This run uses the ASAP7 PDK with modified .lib files. The gates' delay, capacitance and power values were changed, so the results differ from those of the original ASAP7. The other PDK files (.lef, .gds, wire RC) are unchanged.

File: config.mk
export PLATFORM = asap7
export DESIGN_NAME = uart_rx
export DESIGN_NICKNAME = d
export VERILOG_FILES = /design/src/rtl/UART_Types.sv /design/src/rtl/uart_rx_sync.sv /design/src/rtl/uart_rx.sv
export SDC_FILE = /design/constraint.sdc
export NUM_CORES = 1
export LEC_CHECK = 0
export BC_NLDM_LIB_FILES = /design/modified/asap7sc7p5t_AO_RVT_FF_nldm_211120.lib /design/modified/asap7sc7p5t_INVBUF_RVT_FF_nldm_220122.lib /design/modified/asap7sc7p5t_OA_RVT_FF_nldm_211120.lib /design/modified/asap7sc7p5t_SIMPLE_RVT_FF_nldm_211120.lib /design/modified/asap7sc7p5t_SEQ_RVT_FF_nldm_220123.lib
export BUFFER_PORTS_ARGS = -buffer_cell BUFx2_ASAP7_75t_R
export CAP_MARGIN = 10
export CORE_UTILIZATION = 55
export CORNER = BC
export DETAILED_ROUTE_END_ITERATION = 10
export GPL_TIMING_DRIVEN = 0
export PLACE_DENSITY = 0.85
export SLEW_MARGIN = 15
export SYNTH_ARGS = -nofsm -noshare
export SYNTH_HDL_FRONTEND = slang
export SYNTH_HIERARCHICAL = 1
export SYNTH_MINIMUM_KEEP_SIZE = 0
export SYNTH_SLANG_ARGS = --single-unit
File: constraint.sdc
# times in ps, capacitances in fF
create_clock -name i_clock -period 260 [get_ports i_clock]
set_clock_uncertainty 20 [all_clocks]
set_input_delay 13 -clock i_clock [delete_from_list [all_inputs] [get_ports i_clock]]
set_output_delay 13 -clock i_clock [all_outputs]
set_load 1 [all_outputs]
File: src/rtl/UART_Types.sv
// Types and oversampling constants shared by the UART transmitter and receiver.
package UART_Types;

  typedef enum logic [1:0] {
    PARITY_NONE = 2'd0,
    PARITY_EVEN = 2'd1,
    PARITY_ODD  = 2'd2
  } Parity;

  typedef enum logic {
    STOP_1 = 1'b0,
    STOP_2 = 1'b1
  } StopBits;

  // Encoded as the bit count itself so the receiver can compare against it directly
  typedef enum logic [3:0] {
    BITS_6 = 4'd6,
    BITS_7 = 4'd7,
    BITS_8 = 4'd8
  } DataBits;

  localparam int         TICKS_PER_BIT = 16;
  localparam logic [3:0] TICK_LAST     = 4'(TICKS_PER_BIT - 1);
  localparam logic [3:0] VOTE_TICK_A   = 4'd7;
  localparam logic [3:0] VOTE_TICK_B   = 4'd8;
  localparam logic [3:0] VOTE_TICK_C   = 4'd9;

  function automatic logic majority3(input logic a, input logic b, input logic c);
    return (a & b) | (a & c) | (b & c);
  endfunction

endpackage

File: src/rtl/uart_rx_sync.sv
// Two-flop synchronizer for the serial input; presets to the idle-high line level.
module uart_rx_sync (
  input  logic i_clock,
  input  logic i_reset,
  input  logic i_async,
  output logic o_sync
);

  logic meta;

  always_ff @(posedge i_clock) begin
    if (i_reset) begin
      meta   <= 1'b1;
      o_sync <= 1'b1;
    end else begin
      meta   <= i_async;
      o_sync <= meta;
    end
  end

endmodule

File: src/rtl/uart_rx.sv
// UART receiver: 16x oversampled, 3-sample majority vote, MSB-first data, optional parity,
// one or two stop bits, single-byte holding register with sticky overrun.
import UART_Types::*;

module uart_rx (
  input  logic       i_clock,
  input  logic       i_reset,
  input  logic       i_rx,
  input  logic       i_ce,
  input  Parity      i_parity,
  input  StopBits    i_stopBits,
  input  DataBits    i_dataBits,
  input  logic       i_re,
  output logic [7:0] o_data,
  output logic       o_rdy,
  output logic       o_parityErr,
  output logic       o_frameErr,
  output logic       o_overrun,
  output logic       o_busy
);

  typedef enum logic [2:0] {IDLE, START, DATA, PARITY, STOP1, STOP2} state_t;

  state_t     state, state_n;
  logic       rx_s, rx_prev;
  logic [3:0] tick, bit_cnt;
  logic       samp_a, samp_b;
  logic [7:0] shreg;
  logic       par_err, frm_err, done;
  Parity      cfg_par;
  StopBits    cfg_stop;
  DataBits    cfg_bits;
  logic       vote, vote_now, bit_end, last_bit;

  uart_rx_sync u_sync (
    .i_clock (i_clock),
    .i_reset (i_reset),
    .i_async (i_rx),
    .o_sync  (rx_s)
  );

  always_ff @(posedge i_clock) begin
    if (i_reset) state <= IDLE;
    else         state <= state_n;
  end

  always_comb begin
    vote     = majority3(samp_a, samp_b, rx_s);
    vote_now = i_ce && (tick == VOTE_TICK_C);
    bit_end  = i_ce && (tick == TICK_LAST);
    last_bit = (bit_cnt == cfg_bits - 4'd1);
    state_n  = state;
    case (state)
      IDLE:   if (i_ce && rx_prev && !rx_s) state_n = START;
      START: begin
        if (vote_now && vote) state_n = IDLE;
        else if (bit_end)     state_n = DATA;
      end
      DATA:   if (bit_end && last_bit) state_n = (cfg_par != PARITY_NONE) ? PARITY : STOP1;
      PARITY: if (bit_end) state_n = STOP1;
      STOP1: begin
        if (done)                              state_n = IDLE;
        else if (bit_end && cfg_stop == STOP_2) state_n = STOP2;
      end
      STOP2:  if (done) state_n = IDLE;
      default: state_n = IDLE;
    endcase
  end

  // Config is captured continuously in IDLE, so it is frozen for the whole frame.
  always_ff @(posedge i_clock) begin
    if (i_reset) begin
      rx_prev  <= 1'b1;
      tick     <= '0;
      bit_cnt  <= '0;
      samp_a   <= 1'b0;
      samp_b   <= 1'b0;
      shreg    <= '0;
      par_err  <= 1'b0;
      frm_err  <= 1'b0;
      done     <= 1'b0;
      cfg_par  <= PARITY_NONE;
      cfg_stop <= STOP_1;
      cfg_bits <= BITS_8;
    end else begin
      if (i_ce) rx_prev <= rx_s;
      done <= 1'b0;
      if (state == IDLE) begin
        cfg_par  <= i_parity;
        cfg_stop <= i_stopBits;
        cfg_bits <= i_dataBits;
        tick     <= '0;
        bit_cnt  <= '0;
        shreg    <= '0;
        par_err  <= 1'b0;
        frm_err  <= 1'b0;
      end else if (i_ce && !done) begin
        tick <= tick + 4'd1;
        if (tick == VOTE_TICK_A) samp_a <= rx_s;
        if (tick == VOTE_TICK_B) samp_b <= rx_s;
        if (vote_now) begin
          case (state)
            DATA:   shreg   <= {shreg[6:0], vote};
            PARITY: par_err <= ((^shreg) ^ vote) != (cfg_par == PARITY_ODD);
            STOP1: begin
              if (!vote) frm_err <= 1'b1;
              if (cfg_stop == STOP_1) done <= 1'b1;
            end
            STOP2: begin
              if (!vote) frm_err <= 1'b1;
              done <= 1'b1;
            end
            default: ;
          endcase
        end
        if (bit_end && state == DATA) bit_cnt <= bit_cnt + 4'd1;
      end
    end
  end

  always_ff @(posedge i_clock) begin
    if (i_reset) begin
      o_data      <= '0;
      o_rdy       <= 1'b0;
      o_parityErr <= 1'b0;
      o_frameErr  <= 1'b0;
      o_overrun   <= 1'b0;
    end else if (done) begin
      o_data      <= shreg;
      o_parityErr <= par_err;
      o_frameErr  <= frm_err;
      o_rdy       <= 1'b1;
      if (o_rdy && !i_re) o_overrun <= 1'b1;
    end else if (i_re && o_rdy) begin
      o_rdy <= 1'b0;
    end
  end

  assign o_busy = (state != IDLE);

endmodule

File: asap7_excerpts/config.mk
# Some lines of asap7/config.mk
# The design's config.mk overrides what is set with ?=.
export DONT_USE_CELLS          = *x1p*_ASAP7* *xp*_ASAP7*
export DONT_USE_CELLS          += SDF* ICG*
export PLACE_DENSITY ?= 0.60
export MIN_ROUTING_LAYER       ?= M2
export MIN_CLK_ROUTING_LAYER   ?= M4
export MAX_ROUTING_LAYER       ?= M7
File: asap7_excerpts/tech.lef
# Some lines of asap7/lef/asap7_tech_1x_201209.lef
LAYER M1
  TYPE ROUTING ;
  DIRECTION VERTICAL ;
  PITCH 0.036 ;
  WIDTH 0.018 ;
END M1
LAYER M2
  TYPE ROUTING ;
  DIRECTION HORIZONTAL ;
  WIDTH 0.018 ;
  PITCH 0.045 0.036 ;
END M2
LAYER M3
  TYPE ROUTING ;
  DIRECTION VERTICAL ;
  PITCH 0.036 ;
  WIDTH 0.018 ;
END M3
LAYER M4
  TYPE ROUTING ;
  DIRECTION HORIZONTAL ;
  PITCH 0.048 ;
  WIDTH 0.024 ;
END M4
LAYER M5
  TYPE ROUTING ;
  DIRECTION VERTICAL ;
  PITCH 0.048 ;
  WIDTH 0.024 ;
END M5
LAYER M6
  TYPE ROUTING ;
  DIRECTION HORIZONTAL ;
  PITCH 0.064 ;
  WIDTH 0.032 ;
END M6
LAYER M7
  TYPE ROUTING ;
  DIRECTION VERTICAL ;
  PITCH 0.064 ;
  WIDTH 0.032 ;
  TYPE ROUTING ;
  DIRECTION VERTICAL ;
END M7
# Some lines of asap7/lef/asap7sc7p5t_28_R_1x_220121a.lef
SITE asap7sc7p5t
  CLASS CORE ;
  SIZE 0.054 BY 0.270 ;
END asap7sc7p5t
File: asap7_excerpts/setRC.tcl
# Some lines of asap7/setRC.tcl
# kohm/um and fF/um, for estimates until the routed wires are extracted.
set_layer_rc -layer M2 -resistance 4.62311E-02 -capacitance 1.84542E-01
set_layer_rc -layer M3 -resistance 3.63251E-02 -capacitance 1.53955E-01
set_layer_rc -layer M4 -resistance 2.03083E-02 -capacitance 1.89434E-01
set_layer_rc -layer M5 -resistance 1.93005E-02 -capacitance 1.71593E-01
set_layer_rc -layer M6 -resistance 1.18619E-02 -capacitance 1.76146E-01
set_layer_rc -layer M7 -resistance 1.25311E-02 -capacitance 1.47030E-01
set_wire_rc -signal -resistance 3.23151E-02 -capacitance 1.73323E-01
set_wire_rc -clock -resistance 5.13971E-02 -capacitance 1.44549E-01
File: asap7_excerpts/modified/cells.lib
/* Modified .lib (not the original ASAP7 values) */
/* An excerpt, not the whole library; the values are the modified ones that the flow read. Cells:
   for some kinds of gate, the type with the most total area after synthesis of run 1. It also
   covers part of the worst setup path after layout of run 1. Some of that path's arcs have their
   delay table, with only the index points near the path's slews and loads. Further tables are
   examples, with their first few index points only. Units and nominal conditions, the same in each
   file, are given once. Everything else is left out. */
/* /design/modified/asap7sc7p5t_AO_RVT_FF_nldm_211120.lib (modified) */
library (asap7sc7p5t_AO_RVT_FF_nldm_211120) {
  delay_model : table_lookup;
  capacitive_load_unit (1,ff);
  leakage_power_unit : "1pW";
  time_unit : "1ps";
  voltage_unit : "1V";
  nom_voltage : 0.77;
  lu_table_template (delay_template_7x7_x1) {
    variable_1 : input_net_transition;
    variable_2 : total_output_net_capacitance;
  }
  cell (AO21x1_ASAP7_75t_R) {
    area : 0.08748;
    leakage_power () {
      value : 141.066;
    }
    pin (Y) {
      direction : output;
      function : "(A1 * A2) + (B)";
      timing () {
        related_pin : "A1";
        timing_sense : positive_unate;
        timing_type : combinational;
        cell_rise (delay_template_7x7_x1) {
          index_1 ("5, 10, 20");
          index_2 ("0.72, 1.44");
          values ( \
            "15.3819, 18.2195", \
            "16.4771, 19.3194", \
            "18.2905, 21.1848" \
          );
        }
      }
    }
    pin (A1) {
      direction : input;
      capacitance : 0.706809;
      rise_capacitance : 0.706809;
      fall_capacitance : 0.697221;
    }
    pin (A2) {
      direction : input;
      capacitance : 0.722957;
      rise_capacitance : 0.722957;
      fall_capacitance : 0.722761;
    }
    pin (B) {
      direction : input;
      capacitance : 0.723288;
      rise_capacitance : 0.714573;
      fall_capacitance : 0.723288;
    }
  }
}
/* /design/modified/asap7sc7p5t_INVBUF_RVT_FF_nldm_220122.lib (modified) */
library (asap7sc7p5t_INVBUF_RVT_FF_nldm_211120) {
  lu_table_template (delay_template_7x7_x1) {
    variable_1 : input_net_transition;
    variable_2 : total_output_net_capacitance;
  }
  cell (BUFx2_ASAP7_75t_R) {
    area : 0.0729;
    leakage_power () {
      value : 166.129;
    }
    pin (Y) {
      direction : output;
      function : "A";
    }
    pin (A) {
      direction : input;
      capacitance : 0.646287;
      rise_capacitance : 0.646287;
      fall_capacitance : 0.645911;
    }
  }
  cell (BUFx6f_ASAP7_75t_R) {
    area : 0.1458;
    pin (Y) {
      direction : output;
      function : "A";
      timing () {
        related_pin : "A";
        timing_sense : positive_unate;
        timing_type : combinational;
        cell_rise (delay_template_7x7_x1) {
          index_1 ("10, 20");
          index_2 ("5.76, 11.52");
          values ( \
            "13.0008, 15.6216", \
            "15.3001, 17.9322" \
          );
        }
      }
    }
    pin (A) {
      direction : input;
      capacitance : 1.49314;
      rise_capacitance : 1.49314;
      fall_capacitance : 1.48917;
    }
  }
  cell (INVx1_ASAP7_75t_R) {
    area : 0.04374;
    leakage_power () {
      value : 45.0104;
    }
    pin (Y) {
      direction : output;
      function : "!A";
      timing () {
        related_pin : "A";
        timing_sense : negative_unate;
        timing_type : combinational;
        cell_rise (delay_template_7x7_x1) {
          index_1 ("5, 10");
          index_2 ("0.72, 1.44");
          values ( \
            "3.7066, 5.11599", \
            "4.76141, 6.31614" \
          );
        }
      }
    }
    pin (A) {
      direction : input;
      capacitance : 0.711065;
      rise_capacitance : 0.711025;
      fall_capacitance : 0.711065;
    }
  }
}
/* /design/modified/asap7sc7p5t_OA_RVT_FF_nldm_211120.lib (modified) */
library (asap7sc7p5t_OA_RVT_FF_nldm_211120) {
  lu_table_template (delay_template_7x7_x1) {
    variable_1 : input_net_transition;
    variable_2 : total_output_net_capacitance;
  }
  power_lut_template (power_template_7x7_x1) {
    variable_1 : input_transition_time;
    variable_2 : total_output_net_capacitance;
  }
  cell (OA211x2_ASAP7_75t_R) {
    area : 0.11664;
    leakage_power () {
      value : 214.246;
    }
    pin (Y) {
      direction : output;
      function : "(A1 * B * C) + (A2 * B * C)";
      timing () {
        related_pin : "A1";
        timing_sense : positive_unate;
        timing_type : combinational;
        cell_rise (delay_template_7x7_x1) {
          index_1 ("5, 10");
          index_2 ("1.44, 2.88, 5.76");
          values ( \
            "21.4885, 24.6903, 29.9784", \
            "23.0644, 26.1599, 31.4735" \
          );
        }
      }
      internal_power () {
        related_pin : "C";
        when : "(!A1 * A2 * B)";
        rise_power (power_template_7x7_x1) {
          index_1 ("5, 10, 20");
          index_2 ("1.44, 2.88");
          values ( \
            "0.297501, 0.305279", \
            "0.294742, 0.302257", \
            "0.291318, 0.297666" \
          );
        }
      }
    }
    pin (A1) {
      direction : input;
      capacitance : 0.773867;
      rise_capacitance : 0.767394;
      fall_capacitance : 0.773867;
    }
    pin (A2) {
      direction : input;
      capacitance : 0.815699;
      rise_capacitance : 0.815196;
      fall_capacitance : 0.815699;
    }
    pin (B) {
      direction : input;
      capacitance : 0.624934;
      rise_capacitance : 0.624934;
      fall_capacitance : 0.615316;
    }
    pin (C) {
      direction : input;
      capacitance : 0.639583;
      rise_capacitance : 0.639583;
      fall_capacitance : 0.627973;
    }
  }
}
/* /design/modified/asap7sc7p5t_SIMPLE_RVT_FF_nldm_211120.lib (modified) */
library (asap7sc7p5t_SIMPLE_RVT_FF_nldm_250407) {
  lu_table_template (delay_template_7x7) {
    variable_1 : input_net_transition;
    variable_2 : total_output_net_capacitance;
  }
  power_lut_template (power_template_7x7) {
    variable_1 : input_transition_time;
    variable_2 : total_output_net_capacitance;
  }
  cell (AND2x4_ASAP7_75t_R) {
    area : 0.1458;
    pin (Y) {
      direction : output;
      function : "(A * B)";
      timing () {
        related_pin : "B";
        timing_sense : positive_unate;
        timing_type : combinational;
        cell_rise (delay_template_7x7) {
          index_1 ("5, 10");
          index_2 ("2.88, 5.76");
          values ( \
            "12.6443, 14.8907", \
            "13.9557, 16.1986" \
          );
        }
      }
    }
    pin (A) {
      direction : input;
      capacitance : 1.60217;
      rise_capacitance : 1.60217;
      fall_capacitance : 1.57007;
    }
    pin (B) {
      direction : input;
      capacitance : 1.54397;
      rise_capacitance : 1.54123;
      fall_capacitance : 1.54397;
    }
  }
  cell (AND3x1_ASAP7_75t_R) {
    area : 0.08748;
    cell_leakage_power : 114.134;
    leakage_power () {
      value : 114.134;
    }
    pin (Y) {
      direction : output;
      function : "(A * B * C)";
    }
    pin (A) {
      direction : input;
      capacitance : 0.927717;
      rise_capacitance : 0.926439;
      fall_capacitance : 0.927717;
    }
    pin (B) {
      direction : input;
      capacitance : 0.869675;
      rise_capacitance : 0.869675;
      fall_capacitance : 0.853812;
    }
    pin (C) {
      direction : input;
      capacitance : 0.916492;
      rise_capacitance : 0.916492;
      fall_capacitance : 0.899539;
    }
  }
  cell (MAJx2_ASAP7_75t_R) {
    area : 0.13122;
    cell_leakage_power : 193.279;
    leakage_power () {
      value : 193.279;
    }
    pin (Y) {
      direction : output;
      function : "(A * B) + (A * C) + (B * C)";
      timing () {
        related_pin : "A";
        timing_sense : positive_unate;
        timing_type : combinational;
        cell_rise (delay_template_7x7) {
          index_1 ("5, 10, 20");
          index_2 ("1.44, 2.88, 5.76");
          values ( \
            "19.5926, 22.6238, 27.8094", \
            "21.2954, 24.322, 29.4949", \
            "24.6638, 27.6814, 32.8423" \
          );
        }
      }
    }
    pin (A) {
      direction : input;
      capacitance : 0.838313;
      rise_capacitance : 0.838313;
      fall_capacitance : 0.837924;
    }
    pin (B) {
      direction : input;
      capacitance : 1.58839;
      rise_capacitance : 1.57436;
      fall_capacitance : 1.58839;
    }
    pin (C) {
      direction : input;
      capacitance : 1.36787;
      rise_capacitance : 1.36463;
      fall_capacitance : 1.36787;
    }
  }
  cell (NAND2x1_ASAP7_75t_R) {
    area : 0.08748;
    cell_leakage_power : 106.613;
    leakage_power () {
      value : 106.613;
    }
    pin (Y) {
      direction : output;
      function : "(!A) + (!B)";
      internal_power () {
        related_pin : "B";
        rise_power (power_template_7x7) {
          index_1 ("5, 10");
          index_2 ("0.72, 1.44");
          values ( \
            "0.388488, 0.424743", \
            "0.354324, 0.385779" \
          );
        }
      }
    }
    pin (A) {
      direction : input;
      capacitance : 1.32715;
      rise_capacitance : 1.32715;
      fall_capacitance : 1.28573;
    }
    pin (B) {
      direction : input;
      capacitance : 1.32908;
      rise_capacitance : 1.3271;
      fall_capacitance : 1.32908;
    }
  }
  cell (NAND2x2_ASAP7_75t_R) {
    area : 0.1458;
    pin (Y) {
      direction : output;
      function : "(!A) + (!B)";
      timing () {
        related_pin : "A";
        timing_sense : negative_unate;
        timing_type : combinational;
        cell_fall (delay_template_7x7) {
          index_1 ("5, 10, 20, 40");
          index_2 ("1.44, 2.88, 5.76");
          values ( \
            "4.96597, 6.29819, 8.89794", \
            "5.69539, 7.17834, 9.82098", \
            "6.64842, 8.36062, 11.37", \
            "7.78335, 9.96574, 13.5814" \
          );
        }
      }
    }
    pin (A) {
      direction : input;
      capacitance : 2.58188;
      rise_capacitance : 2.58188;
      fall_capacitance : 2.50451;
    }
    pin (B) {
      direction : input;
      capacitance : 2.73276;
      rise_capacitance : 2.72808;
      fall_capacitance : 2.73276;
    }
  }
  cell (NOR2x1_ASAP7_75t_R) {
    area : 0.08748;
    cell_leakage_power : 61.9284;
    leakage_power () {
      value : 61.9284;
    }
    pin (Y) {
      direction : output;
      function : "(!A * !B)";
      timing () {
        related_pin : "A";
        timing_sense : negative_unate;
        timing_type : combinational;
        cell_rise (delay_template_7x7) {
          index_1 ("5, 10");
          index_2 ("0.72, 1.44");
          values ( \
            "6.52121, 8.33682", \
            "7.69256, 9.56612" \
          );
        }
      }
    }
    pin (A) {
      direction : input;
      capacitance : 1.32912;
      rise_capacitance : 1.28436;
      fall_capacitance : 1.32912;
    }
    pin (B) {
      direction : input;
      capacitance : 1.34711;
      rise_capacitance : 1.34711;
      fall_capacitance : 1.34472;
    }
  }
  cell (OR3x1_ASAP7_75t_R) {
    area : 0.08748;
    cell_leakage_power : 77.1751;
    leakage_power () {
      value : 77.1751;
    }
    pin (Y) {
      direction : output;
      function : "(A) + (B) + (C)";
      timing () {
        related_pin : "C";
        timing_sense : positive_unate;
        timing_type : combinational;
        cell_fall (delay_template_7x7) {
          index_1 ("10, 20, 40");
          index_2 ("1.44, 2.88");
          values ( \
            "25.7504, 30.477", \
            "27.6273, 32.3562", \
            "30.5526, 35.418" \
          );
        }
      }
    }
    pin (A) {
      direction : input;
      capacitance : 0.967469;
      rise_capacitance : 0.967469;
      fall_capacitance : 0.965651;
    }
    pin (B) {
      direction : input;
      capacitance : 0.907517;
      rise_capacitance : 0.890161;
      fall_capacitance : 0.907517;
    }
    pin (C) {
      direction : input;
      capacitance : 0.956477;
      rise_capacitance : 0.937081;
      fall_capacitance : 0.956477;
    }
  }
  cell (XNOR2x2_ASAP7_75t_R) {
    area : 0.16038;
    cell_leakage_power : 192.956;
    leakage_power () {
      value : 192.956;
    }
    pin (Y) {
      direction : output;
      function : "(A * B) + (!A * !B)";
    }
    pin (A) {
      direction : input;
      capacitance : 1.60172;
      rise_capacitance : 1.59223;
      fall_capacitance : 1.60172;
    }
    pin (B) {
      direction : input;
      capacitance : 1.50122;
      rise_capacitance : 1.50122;
      fall_capacitance : 1.35896;
    }
  }
  cell (XOR2x2_ASAP7_75t_R) {
    area : 0.16038;
    pin (Y) {
      direction : output;
      function : "(A * !B) + (!A * B)";
      timing () {
        related_pin : "B";
        timing_sense : non_unate;
        timing_type : combinational;
        cell_rise (delay_template_7x7) {
          index_1 ("20, 40");
          index_2 ("1.44, 2.88");
          values ( \
            "23.2489, 25.4001", \
            "26.8805, 29.0221" \
          );
        }
      }
    }
    pin (A) {
      direction : input;
      capacitance : 1.47382;
      rise_capacitance : 1.3597;
      fall_capacitance : 1.47382;
    }
    pin (B) {
      direction : input;
      capacitance : 1.60098;
      rise_capacitance : 1.60098;
      fall_capacitance : 1.5913;
    }
  }
}
/* /design/modified/asap7sc7p5t_SEQ_RVT_FF_nldm_220123.lib (modified) */
library (asap7sc7p5t_SEQ_RVT_FF_nldm_220123) {
  lu_table_template (delay_template_7x7) {
    variable_1 : input_net_transition;
    variable_2 : total_output_net_capacitance;
  }
  power_lut_template (passive_power_template_7x1) {
    variable_1 : input_transition_time;
  }
  cell (DFFHQNx1_ASAP7_75t_R) {
    area : 0.2916;
    leakage_power () {
      value : 189.879;
    }
    pin (QN) {
      direction : output;
      function : "IQN";
      timing () {
        related_pin : "CLK";
        timing_sense : non_unate;
        timing_type : rising_edge;
        cell_rise (delay_template_7x7) {
          index_1 ("10, 20, 40");
          index_2 ("0.72, 1.44, 2.88");
          values ( \
            "31.795, 34.7574, 39.665", \
            "34.1025, 37.1025, 42.0036", \
            "37.4378, 40.4432, 45.3426" \
          );
        }
      }
    }
    pin (CLK) {
      direction : input;
      capacitance : 0.756914;
      rise_capacitance : 0.750301;
      fall_capacitance : 0.756914;
      internal_power () {
        when : "(!D * !QN)";
        fall_power (passive_power_template_7x1) {
          index_1 ("5, 10");
          values ( \
            "1.1241, 1.11503" \
          );
        }
      }
    }
    pin (D) {
      direction : input;
      capacitance : 0.900957;
      rise_capacitance : 0.900957;
      fall_capacitance : 0.897921;
    }
    ff (IQN,IQNN) {
      clocked_on : "CLK";
      next_state : "!D";
    }
  }
}
(results with the modified .lib)
# After elaboration in Yosys (flattened, before gate mapping)
# Cells that the tools add are included.
dict set report totals {
  ff_bits 46
  inputBits 12
  output_inout_bits 13
  word_cells 95
}
dict set report classes {
  addsub 3
  eq_ne 18
  muxes 14
  bitwise 10
  reduce_logical 30
}
# op count
set ops {}
lappend ops {{two-way mux 3 bit} 9}
lappend ops {{case mux 3 bit (6 select lines)} 1}
lappend ops {{equality test 4 bit, second input constant} 3}
lappend ops {{AND reduction 3 bit} 4}
lappend ops {{logical AND 1 bit} 11}
lappend ops {{adder 4 x 1 -> 4 bit, second input constant} 2}
lappend ops {{!= test 2 bit, second input constant} 4}
lappend ops {{XOR reduction 8 bit} 1}
lappend ops {{equality test 3 x 2 -> 1 bit, second input constant} 2}
lappend ops {{equality test 3 bit, second input constant} 2}
lappend ops {{!= test 3 bit, second input constant} 2}
lappend ops {{AND reduction 6 bit} 1}
lappend ops {{equality test 4 x 3 -> 1 bit, second input constant} 1}
lappend ops {{equality test 4 bit} 1}
lappend ops {{NOT 1 bit} 4}
lappend ops {{AND reduction 2 bit} 2}
lappend ops {{AND reduction 4 bit} 1}
lappend ops {{nonzero test 2 bit} 2}
lappend ops {{OR reduction 2 bit} 2}
lappend ops {{OR reduction 4 bit} 1}
lappend ops {{subtractor 4 x 1 -> 4 bit, second input constant} 1}
lappend ops {{AND 1 bit} 3}
lappend ops {{equality test 3 x 1 -> 1 bit, second input constant} 1}
lappend ops {{logical NOT 1 bit} 3}
lappend ops {{other kinds (8)} 11}

# Logic depth before layout (Yosys ltp)
# Gate-level depths: netlist of run 1.
dict set report depth {
  ltp_word 6
  ltp_mapped 7
  mapped_depth_nobuf 7
}

# Hierarchy
# The synthesis of run 1 kept the hierarchy.
# module n_inst cells_each area_per_inst_um2 seq_area_each_um2
set modules_own_cells {}
lappend modules_own_cells {uart_rx 1 245 31.566 12.830}
lappend modules_own_cells {uart_rx_sync 1 6 0.933 0.583}

# Least setup slack after synthesis of run 1
# OpenSTA, ideal clock, no wires.
dict set report synth_path {
  path_kind {register -> register}
  from {register done}
  to {register bit_cnt[3]}
  setup_ps 13.4
  arrival_ps 212.8
  required_ps 226.6
  setup_slack_ps 13.8
  stages_incl_launch_ff 8
  path_buffers 1
  synth_period_minus_slack_ps 246.2
  cell_sequence {DFFHQNx1 -> BUFx6f -> NAND2x2 -> OR4x2 -> OR4x2 -> OR3x1 -> XOR2x2 -> AND2x4}
}
dict set report synth_between {
  elab_chain_cells 3
}
# element line_no
set synth_rtl {}
lappend synth_rtl {{start: declaration} uart_rx.sv:29} ;# logic par_err, frm_err, done;
lappend synth_rtl {{start signal: assignment} uart_rx.sv:81} ;# done <= 1'b0;
lappend synth_rtl {{start signal: assignment} uart_rx.sv:87} ;# done <= 1'b0;
lappend synth_rtl {{start signal: assignment} uart_rx.sv:107} ;# if (cfg_stop == STOP_1) done <= 1'b1;
lappend synth_rtl {{logical NOT 1 bit} uart_rx.sv:97} ;# end else if (i_ce && !done) begin
lappend synth_rtl {{logical AND 1 bit} uart_rx.sv:97}
lappend synth_rtl {{AND reduction 2 bit (no line)} -}
lappend synth_rtl {{end signal: assignment} uart_rx.sv:116} ;# if (bit_end && state == DATA) bit_cnt <= bit_cnt + 4'd1;
lappend synth_rtl {{end: declaration} uart_rx.sv:26} ;# logic [3:0] tick, bit_cnt;
# No other way between the ends.
# A chain may end at the register's enable or synchronous reset.

# Final worst setup path of run 1
# Same ends and word-level chain as after synthesis.

# Use of the excerpt's cells after synthesis of run 1
# cell_type count total_area_um2
set synth_cell_usage {}
lappend synth_cell_usage {DFFHQNx1 46 13.414}
lappend synth_cell_usage {OA211x2 28 3.266}
lappend synth_cell_usage {NAND2x1 35 3.062}
lappend synth_cell_usage {INVx1 38 1.662}
lappend synth_cell_usage {XNOR2x2 10 1.604}
lappend synth_cell_usage {BUFx2 13 0.948}
lappend synth_cell_usage {OR3x1 10 0.875}
lappend synth_cell_usage {AND3x1 9 0.787}
lappend synth_cell_usage {AO21x1 9 0.787}
lappend synth_cell_usage {XOR2x2 4 0.642}
lappend synth_cell_usage {NOR2x1 4 0.350}
lappend synth_cell_usage {AND2x4 1 0.146}
lappend synth_cell_usage {BUFx6f 1 0.146}
lappend synth_cell_usage {NAND2x2 1 0.146}
lappend synth_cell_usage {MAJx2 1 0.131}
lappend synth_cell_usage {{other types (18)} 41 4.534}
lappend synth_cell_usage {total 251 32.499}

# Cell delays on the worst setup path of the routed design of run 1
# With extracted wires. A load is pins plus wire; the timer also models wire resistance, so a delay can differ from the table's value at that load.
dict set report layout_path_start {
  path_kind {register -> register}
  launch_clock_arrival_ps 42.2
}
# cell_type pins edge_in_out wire_delay_in_ps in_slew_ps fanout output_load_fF cell_delay_ps out_arrival_ps
set layout_arcs {}
lappend layout_arcs {DFFHQNx1 CLK->QN rise->rise 0.0 39.7 1 1.58 40.8 83.0}
lappend layout_arcs {BUFx6f A->Y rise->rise 0.1 16.4 8 9.55 15.0 98.1}
lappend layout_arcs {NAND2x2 A->Y rise->fall 3.1 16.0 4 4.60 9.3 110.6}
lappend layout_arcs {OR4x2 D->Y fall->fall 0.3 14.5 5 5.85 46.0 156.9}
lappend layout_arcs {OR4x2 B->Y fall->fall 0.8 26.9 4 3.70 43.4 201.1}
lappend layout_arcs {OR3x1 C->Y fall->fall 0.3 20.6 2 2.71 31.8 233.2}
lappend layout_arcs {XOR2x2 B->Y fall->rise 0.2 21.3 1 1.57 23.6 257.0}
lappend layout_arcs {AND2x4 B->Y rise->rise 0.1 7.8 1 0.97 11.9 269.0}
dict set report layout_capture {
  arrival_ps 269.1
  required_ps 275.4
  setup_slack_ps 6.3
}

(results with the modified .lib)
==> qor.txt, run 1 <==
FILL cells -> 309
Hold Path Class -> in2reg
gr usage total -> 7.72%
RSZ-0062 raised after global routing -> no
Max IR drop VDD -> 6.94 mV
critical-path maximum fanout -> 8
Boundary Pins -> 25
hold path start -> i_reset
post-layout util -> 68.2%
Avg Synthesized Cell Area -> 0.129 um2
routability cong. -> 0.508
minimum clock period -> 254 ps
hold_ws -> 0.387 ps
worst r2r src -> done
Final HPWL DP -> 390 um
DR pass1 iterations -> 4
remaining global-route overflow -> 0
share of layout cells above drive strength 1 -> 45.7%
CP max stage cell -> OR4x2
wire length on M3 -> 281 um
clock tree buffer depth -> 2
max-slew violations -> 0
CP arrival -> 269 ps
Rows -> 28
Max H-tree Level -> 2
CTS buffer count -> 5
Yosys top cell area share -> 41.3%
Seq cells post-synth -> 46
leakage -> 40.6 nW
DR iter-0 viols -> 46
max-cap check violation count -> 0
count of cell types in the netlist -> 33
die area -> 93.8 um2
cell area power density -> 26600 mW/mm2
routed length on M4 -> 47 um
Nets -> 326
Clock Pin Slew Worst Setup and Hold Paths -> 41 ps
Placeable Area -> 57.6 um2
Vias -> 2312
CTS tree -> done
WHS Path Cells -> 5
clk sinks -> 46
PortBufs -> 24
largest net degree at the start of global routing -> 16
Setup crit end kind -> flop
Routed M2 length -> 208 um
initial core utilization -> 56.5%
Critical Path Start Type -> flop
period utilization -> 97.6%
Slew @ Worst Pin -> 83.9 ps
Worst Hold End -> o_rdy
final setup TNS -> 0 ps
Routed WL per cell -> 1.48 um
P&R area growth vs syn -> 20.9%
status -> finished, final reports clean
first-pass GRT wire length -> 917 um
Root Driver -> BUFx2
register area -> 13.4 um2
Hold Fails Final Rpt -> 0
critical path class -> reg2reg
RR Endpoint -> bit_cnt[3]
Max Clock Freq -> 3940 MHz
post-synthesis sequential area ratio -> 41.3%
later-pin clock latency in the skew report -> 44 ps
Critical Path Max Stage Delay -> 46 ps
R2R cell count -> 7
Ant. Diodes -> 0
vias in the first global route -> 2206
most frequent CP cell -> OR4x2
area of the multi-input gates -> 16.2 um2
via density per instance -> 6.23
ranking of synthesized cells by area -> DFFHQNx1 41%, OA211x2 10%, NAND2x1 9.4%, INVx1 5.1%, XNOR2x2 4.9%
Detailed Route WL -> 549 um
Slew headroom -> 73.8%
antenna viol nets, final -> 0
Final Setup Violations -> 0
Worst Path Required -> 275 ps
post-CTS sizing -> 0
Syn Inst Count -> 251
Die Span Y -> 9.69 um
Ys Warns -> 33
drt drc -> 0
post-synth top area cell -> DFFHQNx1
Reg2Reg Setup Slack -> 6 ps
crit-path cells -> BUFx6f, NAND2x2, OR4x2, OR4x2, OR3x1, XOR2x2, AND2x4
Synth Net Count -> 263
Die Wd -> 9.69 um
Netlist Area Pre-Place -> 32.5 um2
## state kept, by name, summed over array words and instances (netlist names)
register	count
samp_b	1
u_sync/meta	1
state	3
o_data	8
o_parityErr	1
u_sync/o_sync	1
cfg_par	2
cfg_stop	1
par_err	1
frm_err	1
cfg_bits	4
rx_prev	1
o_overrun	1
shreg	8
o_frameErr	1
bit_cnt	4
tick	4
o_rdy	1
done	1
samp_a	1
## cell type report
class                           instances  area share (%)
Buffer                                 16            3.23
Clock buffer                            6            2.04
Clock inverter                          2           0.594
Inverter                               38            4.23
Multi-Input combinational cell        151            41.1
Sequential cell                        46            34.1
Tap cell                               56            4.16
Timing Repair Buffer                   56            10.5
## cells by family (layout without fill, tap and decap cells)
group / Yosys count / after routing / synth area share (%)
AND/OR/NAND/NOR: 86 / 86 / 24.9
flip-flops: 46 / 46 / 41.3
AO/OA/AOI/OAI: 50 / 50 / 17.5
adder cells (fa/ha/maj): 1 / 1 / 0.404
XOR/XNOR: 14 / 14 / 6.91
buffers and inverters: 54 / 118 / 9.02
## worst max path at each step
stage / from / endpoint / slack, ps / cells past startpoint
after global routing: tick[1] / state[2] / 0.8 / 7
after detailed placement: done / bit_cnt[3] / 6 / 7
after global placement: done / bit_cnt[3] / 7 / 7
after CTS: done / bit_cnt[3] / 4 / 7
final: done / bit_cnt[3] / 6 / 7
after floorplan: done / bit_cnt[3] / 14 / 7
## cell usage after synthesis (all sizes together)
cell,n
INV,38
AND3,9
OA21,4
OR2,7
AND4,4
OR4,3
AO21,10
OAI21,3
XOR2,4
AND5,4
XNOR2,10
BUF,16
MAJ,1
AOI221,1
OR3,10
OA211,28
OAI22,1
NOR2,4
DFFHQN,46
NAND2,36
AND2,6
AOI21,1
AO32,1
NAND3,1
OR5,2
AOI211,1
## cell usage in the layout, fill, tap and decap left out, types with 2 or more instances in the layout
| cell type | count |
|---|---|
| AND2x2 | 5 |
| INVx6 | 2 |
| OR5x1 | 2 |
| AND5x1 | 4 |
| OR3x1 | 10 |
| OAI21x1 | 3 |
| AND4x1 | 4 |
| OR2x2 | 6 |
| OR4x2 | 2 |
| BUFx3 | 4 |
| OA21x2 | 4 |
| AO21x1 | 9 |
| XOR2x2 | 4 |
| NAND2x1 | 35 |
| BUFx2 | 72 |
| OA211x2 | 28 |
| DFFHQNx1 | 46 |
| INVx1 | 38 |
| AND3x1 | 9 |
| XNOR2x2 | 10 |
| NOR2x1 | 4 |
## what timing repair did
action | in CTS | in global routing
endpoints found under the hold margin | 18 | 0
hold buffers | 30 | 0
setup endpoints to repair | 0 | 1
setup buffers | 0 | 2
## stage by stage
step | instances | cell area, um2 | setup slack (ps) | power (mW)
2_1_floorplan | 251 | 32.5 | 13.8 | 0.793
5_1_grt | 371 | 39.3 | 0.789 | 1.07
6_report | 371 | 39.3 | 6.30 | 1.05
3_3_place_gp | 331 | 35.9 | 7.44 | 0.820
3_5_place_dp | 331 | 35.9 | 6.00 | 0.825
4_1_cts | 369 | 39.1 | 3.96 | 1.04
## report_power, final
part	total [mW]	internal [mW]	switching [mW]
Clock	0.215	0.0876	0.128
Sequential	0.494	0.475	0.0193
Combinational	0.337	0.162	0.175
## critical path, delay by kind of cell, from the launching register on
kind | cells | cell delay [ps]
xor gates and xnor gates | 1 | 24
buffers and inverters | 1 | 15
and+or+nand+nor | 5 | 142
DFF | 1 | 41
## per-layer routing
metal  share of wire, %  GRT usage (%)  up-vias
M7                    0              0        -
M6                    0              0        0
M5                  2.4           1.93        0
M4                  8.6           2.79       21
M3                   51           16.1      106
M2                   38           16.6     1224
M1                    -              -      961
No activity file was read; power rests on OpenSTA's default activity.
==> run 2: changes to the inputs <==
Settings changed: GPL_TIMING_DRIVEN 0 to unset.
(results with the modified .lib)
==> qor.txt, run 2 (synthesis results as in run 1) <==
Max Clock Freq -> 4140 MHz (+4.9%)
Psw -> 0.323 mW (+0.26%)
top flop regs -> o_data (8), shreg (8)
routability cong. -> 0.507 (-0.26%)
CTS buffer count -> 5 (unchanged)
crit-path cells -> NAND2x1, OR4x1, OR3x1, AOI221x1, AO21x1, OA211x2
cell area power density -> 27800 mW/mm2 (+4.5%)
Max H-tree Level -> 2 (unchanged)
Detailed Route WL -> 540 um (-1.6%)
WHS Path Cells -> 4 (-1)
RSZ-0062 raised after global routing -> no
share of layout cells above drive strength 1 -> 45.4% (-0.35 points)
Vias -> 2257 (-2.4%)
RR Endpoint -> state[2]
Non-Filler Instances -> 369 (-0.54%)
sequential power share -> 45.2% (-2.0 points)
max-cap check violation count -> 0 (unchanged)
later-pin clock latency in the skew report -> 44 ps (about the same)
Nets -> 324 (-0.61%)
critical path class -> reg2reg
Max IR drop VDD -> 7.98 mV (+15%)
CP max stage cell -> DFFHQNx1
Setup crit end kind -> flop
Gate power share -> 31.0% (-1.2 points)
hold path start -> i_parity[0]
Ant. Diodes -> 0 (unchanged)
Hold Fails Final Rpt -> 0 (unchanged)
Clk network pwr share -> 23.8% (+3.2 points)
Final Setup Violations -> 0 (unchanged)
CP arrival -> 255 ps (-14 ps)
R2R cell count -> 6 (-1)
Placeable Area -> 57.6 um2 (unchanged)
largest net degree at the start of global routing -> 25 (+9)
Int Pwr -> 0.783 mW (+8.1%)
Slew headroom -> 73.4% (-0.39 points)
post-CTS sizing -> 0 (unchanged)
final setup TNS -> 0 ps (unchanged)
Critical Path Start Type -> flop
minimum clock period -> 242 ps (-11.9 ps)
antenna viol nets, final -> 0 (unchanged)
Sw Ratio -> 29.2% (-1.6 points)
PortBufs -> 24 (unchanged)
final worst setup slack -> 18.2 ps (+11.9 ps)
Final HPWL DP -> 379 um (-3.0%)
drt drc -> 0 (unchanged)
DR pass1 iterations -> 3 (-1)
leakage -> 41.3 nW (+1.8%)
gr usage total -> 7.74% (+0.023 points)
DR iter-0 viols -> 53 (+15%)
clk sinks -> 46 (unchanged)
Worst Path Required -> 273 ps (-3 ps)
clock tree buffer depth -> 2 (unchanged)
Die Wd -> 9.69 um (unchanged)
period utilization -> 93.0% (-4.6 points)
status -> finished, final reports clean
Clock Pin Slew Worst Setup and Hold Paths -> 39 ps (-2 ps)
vias in the first global route -> 2108 (-4.4%)
commonest non-fill, non-tap cell in the layout -> BUFx2
via density per instance -> 6.12 (-1.8%)
Root Driver -> BUFx2
Slew @ Worst Pin -> 85.1 ps (+1.24 ps)
Boundary Pins -> 25 (unchanged)
Die Span Y -> 9.69 um (unchanged)
max-slew violations -> 0 (unchanged)
initial core utilization -> 56.5% (unchanged)
Hold Path Class -> in2reg
Reg2Reg Setup Slack -> 18 ps (+12 ps)
Setup Buffers After CTS -> 0 (unchanged)
CTS tree -> done
remaining global-route overflow -> 0 (unchanged)
placed cells -> 329 (-0.60%)
P&R area growth vs syn -> 22.3%
dpl ws -> 22.6 ps (+16.6 ps)
worst r2r src -> tick[2]
die area -> 93.8 um2 (unchanged)
Critical Path Max Stage Delay -> 46 ps (about the same)
first-pass GRT wire length -> 917 um (unchanged)
most frequent cells in the layout -> 61 x BUFx2, 46 x DFFHQNx1, 38 x INVx1
critical-path maximum fanout -> 5 (-3)
Routed WL per cell -> 1.46 um (-1.1%)
Worst Hold End -> cfg_par[0]
Hold Buf Count CTS -> 32 (+6.7%)
Rows -> 28 (unchanged)
## run 2: layer usage
| metal | GRT usage, % | wire length, um | up-vias | share of wire (%) |
|---|---|---|---|---|
| M1 | - | - | 957 | - |
| M2 | 17.8 | 216 | 1171 | 40 |
| M3 | 15.3 | 262 | 113 | 49 |
| M4 | 2.61 | 49 | 16 | 9.1 |
| M5 | 1.88 | 11 | 0 | 2.0 |
| M6 | 0 | 0 | 0 | 0 |
| M7 | 0 | 0 | - | 0 |
## run 2: final cells by class
| type | count | area (um2) |
|---|---|---|
| inverters | 38 | 1.66 |
| fillers | 267 | 17.8 |
| repair buffers | 70 | 5.31 |
| well taps | 56 | 1.63 |
| multi-input cells | 151 | 16.2 |
| clock buffers | 7 | 1.24 |
| flip-flops and latches | 46 | 13.4 |
| clock inverters | 1 | 0.321 |
## run 2: worst max-delay path, delay by kind of cell, from the launching register on
kind / cells / cell delay, ps
flip-flops: 1 / 46
AND/OR/NAND/NOR: 3 / 78
AO/OA/AOI/OAI: 3 / 87
## run 2: how the worst max path moves through the flow
stage,from,end,slack (ps),cells past startpoint
floorplan,done,bit_cnt[3],14,7
global placement,cfg_bits[1],state[2],27,6
detailed placement,tick[2],state[2],23,6
CTS,tick[0],state[2],18,5
global route,tick[0],state[2],12,5
finish,tick[2],state[2],18,6
## run 2: power groups by stage
stage / combinational, mW / clock [mW] / sequential, mW
after floorplan: 0.285 / 0 / 0.508
after global placement: 0.318 / 0 / 0.516
after detailed placement: 0.322 / 0 / 0.516
after CTS: 0.339 / 0.264 / 0.500
after global routing: 0.353 / 0.270 / 0.502
final: 0.343 / 0.263 / 0.500
## run 2: stage by stage
step / utilization, % / area, um2 / hold slack, ps / power [mW]
CTS: 69.0 / 39.7 / 2.05 / 1.10
finish: 69.0 / 39.7 / 3.29 / 1.11
floorplan: - / 32.5 / -7.89 / 0.793
global route: 69.0 / 39.7 / 1.37 / 1.13
detailed placement: 62.3 / 35.8 / 9.03 / 0.837
global placement: 62.3 / 35.8 / 8.66 / 0.834
==> run 3: changes to the inputs <==
Settings changed: ABC_AREA set to 1, PLACE_DENSITY 0.85 to 0.8.
(results with the modified .lib)
==> qor.txt, run 3 <==
period utilization -> 84.7% (-8.3 points)
fraction of registers with async set/reset -> 0% (unchanged)
CTS tree -> done
top_reg_cell synth -> DFFHQNx1
most frequent cells in the layout -> 63 x BUFx2, 46 x INVx1, 46 x DFFHQNx1
initial core utilization -> 56.6% (+0.17 points)
share of layout cells above drive strength 1 -> 46.2% (+0.88 points)
total power -> 1.10 mW (-0.14%)
Avg Synthesized Cell Area -> 0.130 um2 (+0.31%)
vias in the first global route -> 2274 (+7.9%)
Routed M2 length -> 233 um (+7.9%)
Max Clock Freq -> 4540 MHz (+9.8%)
Vias -> 2271 (+0.62%)
first-pass GRT wire length -> 958 um (+4.5%)
later-pin clock latency in the skew report -> 43 ps (about the same)
Rows -> 29 (+3.6%)
critical-path maximum fanout -> 8 (+3)
status -> finished, final reports clean
Detailed Route WL -> 551 um (+2.0%)
final setup TNS -> 0 ps (unchanged)
gr usage total -> 7.36% (-0.38 points)
Seq cells post-synth -> 46 (unchanged)
max-slew violations -> 0 (unchanged)
leakage -> 41.1 nW (-0.49%)
Yosys top cell area share -> 38.1% (-3.2 points)
post-synth top area cell -> DFFHQNx1
Root Driver -> BUFx2
Slew @ Worst Pin -> 64.0 ps (-21.1 ps)
Final Setup Violations -> 0 (unchanged)
top flop regs -> o_data (8), shreg (8)
Ys Warns -> 33 (unchanged)
Hold Buf Count CTS -> 34 (+6.3%)
Hold Fails Final Rpt -> 0 (unchanged)
Boundary Pins -> 25 (unchanged)
drt drc -> 0 (unchanged)
Synth Net Count -> 283 (+7.6%)
commonest non-fill, non-tap cell in the layout -> BUFx2
post-synthesis sequential area ratio -> 38.1% (-3.2 points)
Routed WL per cell -> 1.41 um (-3.7%)
CP arrival -> 234 ps (-21 ps)
routed length on M4 -> 44 um (-10%)
post-layout util -> 66.8% (-2.2 points)
post-CTS sizing -> 0 (unchanged)
die area -> 100 um2 (+6.6%)
synth cell count leaders -> 46 x DFFHQNx1, 46 x INVx1, 30 x NAND2x1
Syn Inst Count -> 271 (+8.0%)
Setup Buffers After CTS -> 0 (unchanged)
remaining global-route overflow -> 0 (unchanged)
Hold Path Class -> in2reg
Clock Pin Slew Worst Setup and Hold Paths -> 38 ps (about the same)
wire length on M3 -> 261 um (-0.38%)
RSZ-0062 raised after global routing -> no
CTS buffer count -> 5 (unchanged)
Nets -> 344 (+6.2%)
count of cell types in the netlist -> 28 (-15%)
Placeable Area -> 62.2 um2 (+8.0%)
ranking of synthesized cells by area -> DFFHQNx1 38%, OA21x2 7.8%, NAND2x1 7.5%, XOR2x2 5.9%, INVx1 5.7%
largest net degree at the start of global routing -> 21 (-16%)
Die Wd -> 10.0 um (+3.2%)
final worst setup slack -> 39.7 ps (+21.6 ps)
routability cong. -> 0.546 (+7.8%)
via density per instance -> 5.81 (-5.0%)
P&R area growth vs syn -> 18.0%
DR iter-0 viols -> 21 (-60%)
DR pass1 iterations -> 2 (-1)
antenna viol nets, final -> 0 (unchanged)
Ant. Diodes -> 0 (unchanged)
Max H-tree Level -> 2 (unchanged)
clock tree buffer depth -> 2 (unchanged)
minimum clock period -> 220 ps (-21.6 ps)
dpl ws -> 44.1 ps (+21.5 ps)
clk sinks -> 46 (unchanged)
Slew headroom -> 80.0% (+6.6 points)
critical path class -> reg2reg
Final HPWL DP -> 397 um (+4.8%)
Worst Path Required -> 274 ps (about the same)
PortBufs -> 24 (unchanged)
Critical Path Start Type -> flop
max-cap check violation count -> 0 (unchanged)
Max IR drop VDD -> 6.70 mV (-16%)
cell area power density -> 26600 mW/mm2 (-4.5%)
Die Span Y -> 10.0 um (+3.2%)
Netlist Area Pre-Place -> 35.2 um2 (+8.3%)
Setup crit end kind -> flop
run 3: cell count changes after synthesis, moves of 9 or more:
cell	delta
NOR2x1	+11
OA211x2	-16
OA21x2	+23
OR3x1	-9
XOR2x2	+9
run 3: final timing paths:
| kind | depth (start not counted) | slack [ps] | from | endpoint |
|---|---|---|---|---|
| min | 5 | 1 | i_reset | state[0] |
| max reg2reg | 8 | 40 | state[1] | state[2] |
| max | 8 | 40 | state[1] | state[2] |
| min reg2reg | 1 | 13 | u_sync/meta | u_sync/o_sync |
run 3: area by class of cell:
cell class / count / area, um2
Sequential cell: 46 / 13.4
Tap cell: 58 / 1.69
Inverter: 50 / 2.25
Timing Repair Buffer: 63 / 4.67
Clock inverter: 2 / 0.394
Clock buffer: 6 / 0.452
Multi-Input combinational cell: 166 / 18.7
Fill cell: 326 / 20.6
run 3: power breakdown:
part / leakage [nW] / internal, mW / switching [mW] / total, mW
Combinational: 31.0 / 0.203 / 0.227 / 0.430
Clock: 0.737 / 0.0408 / 0.120 / 0.160
Sequential: 9.36 / 0.479 / 0.0353 / 0.514
run 3: cell families after synthesis:
| family | after synthesis | synth area share [%] |
|---|---|---|
| XOR/XNOR | 16 | 7.33 |
| buffers and inverters | 59 | 8.86 |
| flip-flops | 46 | 38.1 |
| AND/OR/NAND/NOR | 87 | 27.0 |
| AO/OA/AOI/OAI | 63 | 18.7 |
run 3: routing by layer:
layer | global-route usage [%] | part of all wire [%]
M4 | 2.30 | 8.0
M5 | 1.76 | 2.0
M6 | 0 | 0
M2 | 16.9 | 42
M3 | 14.6 | 47
M7 | 0 | 0
run 3: per-stage QoR:
| stage | hold WS, ps | cell area [um2] | std cells |
|---|---|---|---|
| final | 1.49 | 41.5 | 391 |
| after global routing | 2.39 | 41.5 | 391 |
| after CTS | 0.987 | 41.5 | 391 |
| after detailed placement | 4.23 | 38.2 | 349 |
| after global placement | 4.01 | 38.2 | 349 |
| after floorplan | -9.90 | 35.2 | 271 |
run 3: worst max-delay path, cell delays in order (launching register included):
cell,delay [ps]
DFFHQNx1,51
AND2x4,20
NAND2x2,16
AO21x1,23
NAND2x1,8
AOI21x1,34
NAND3x1,11
AOI21x1,12
BUFx2,14
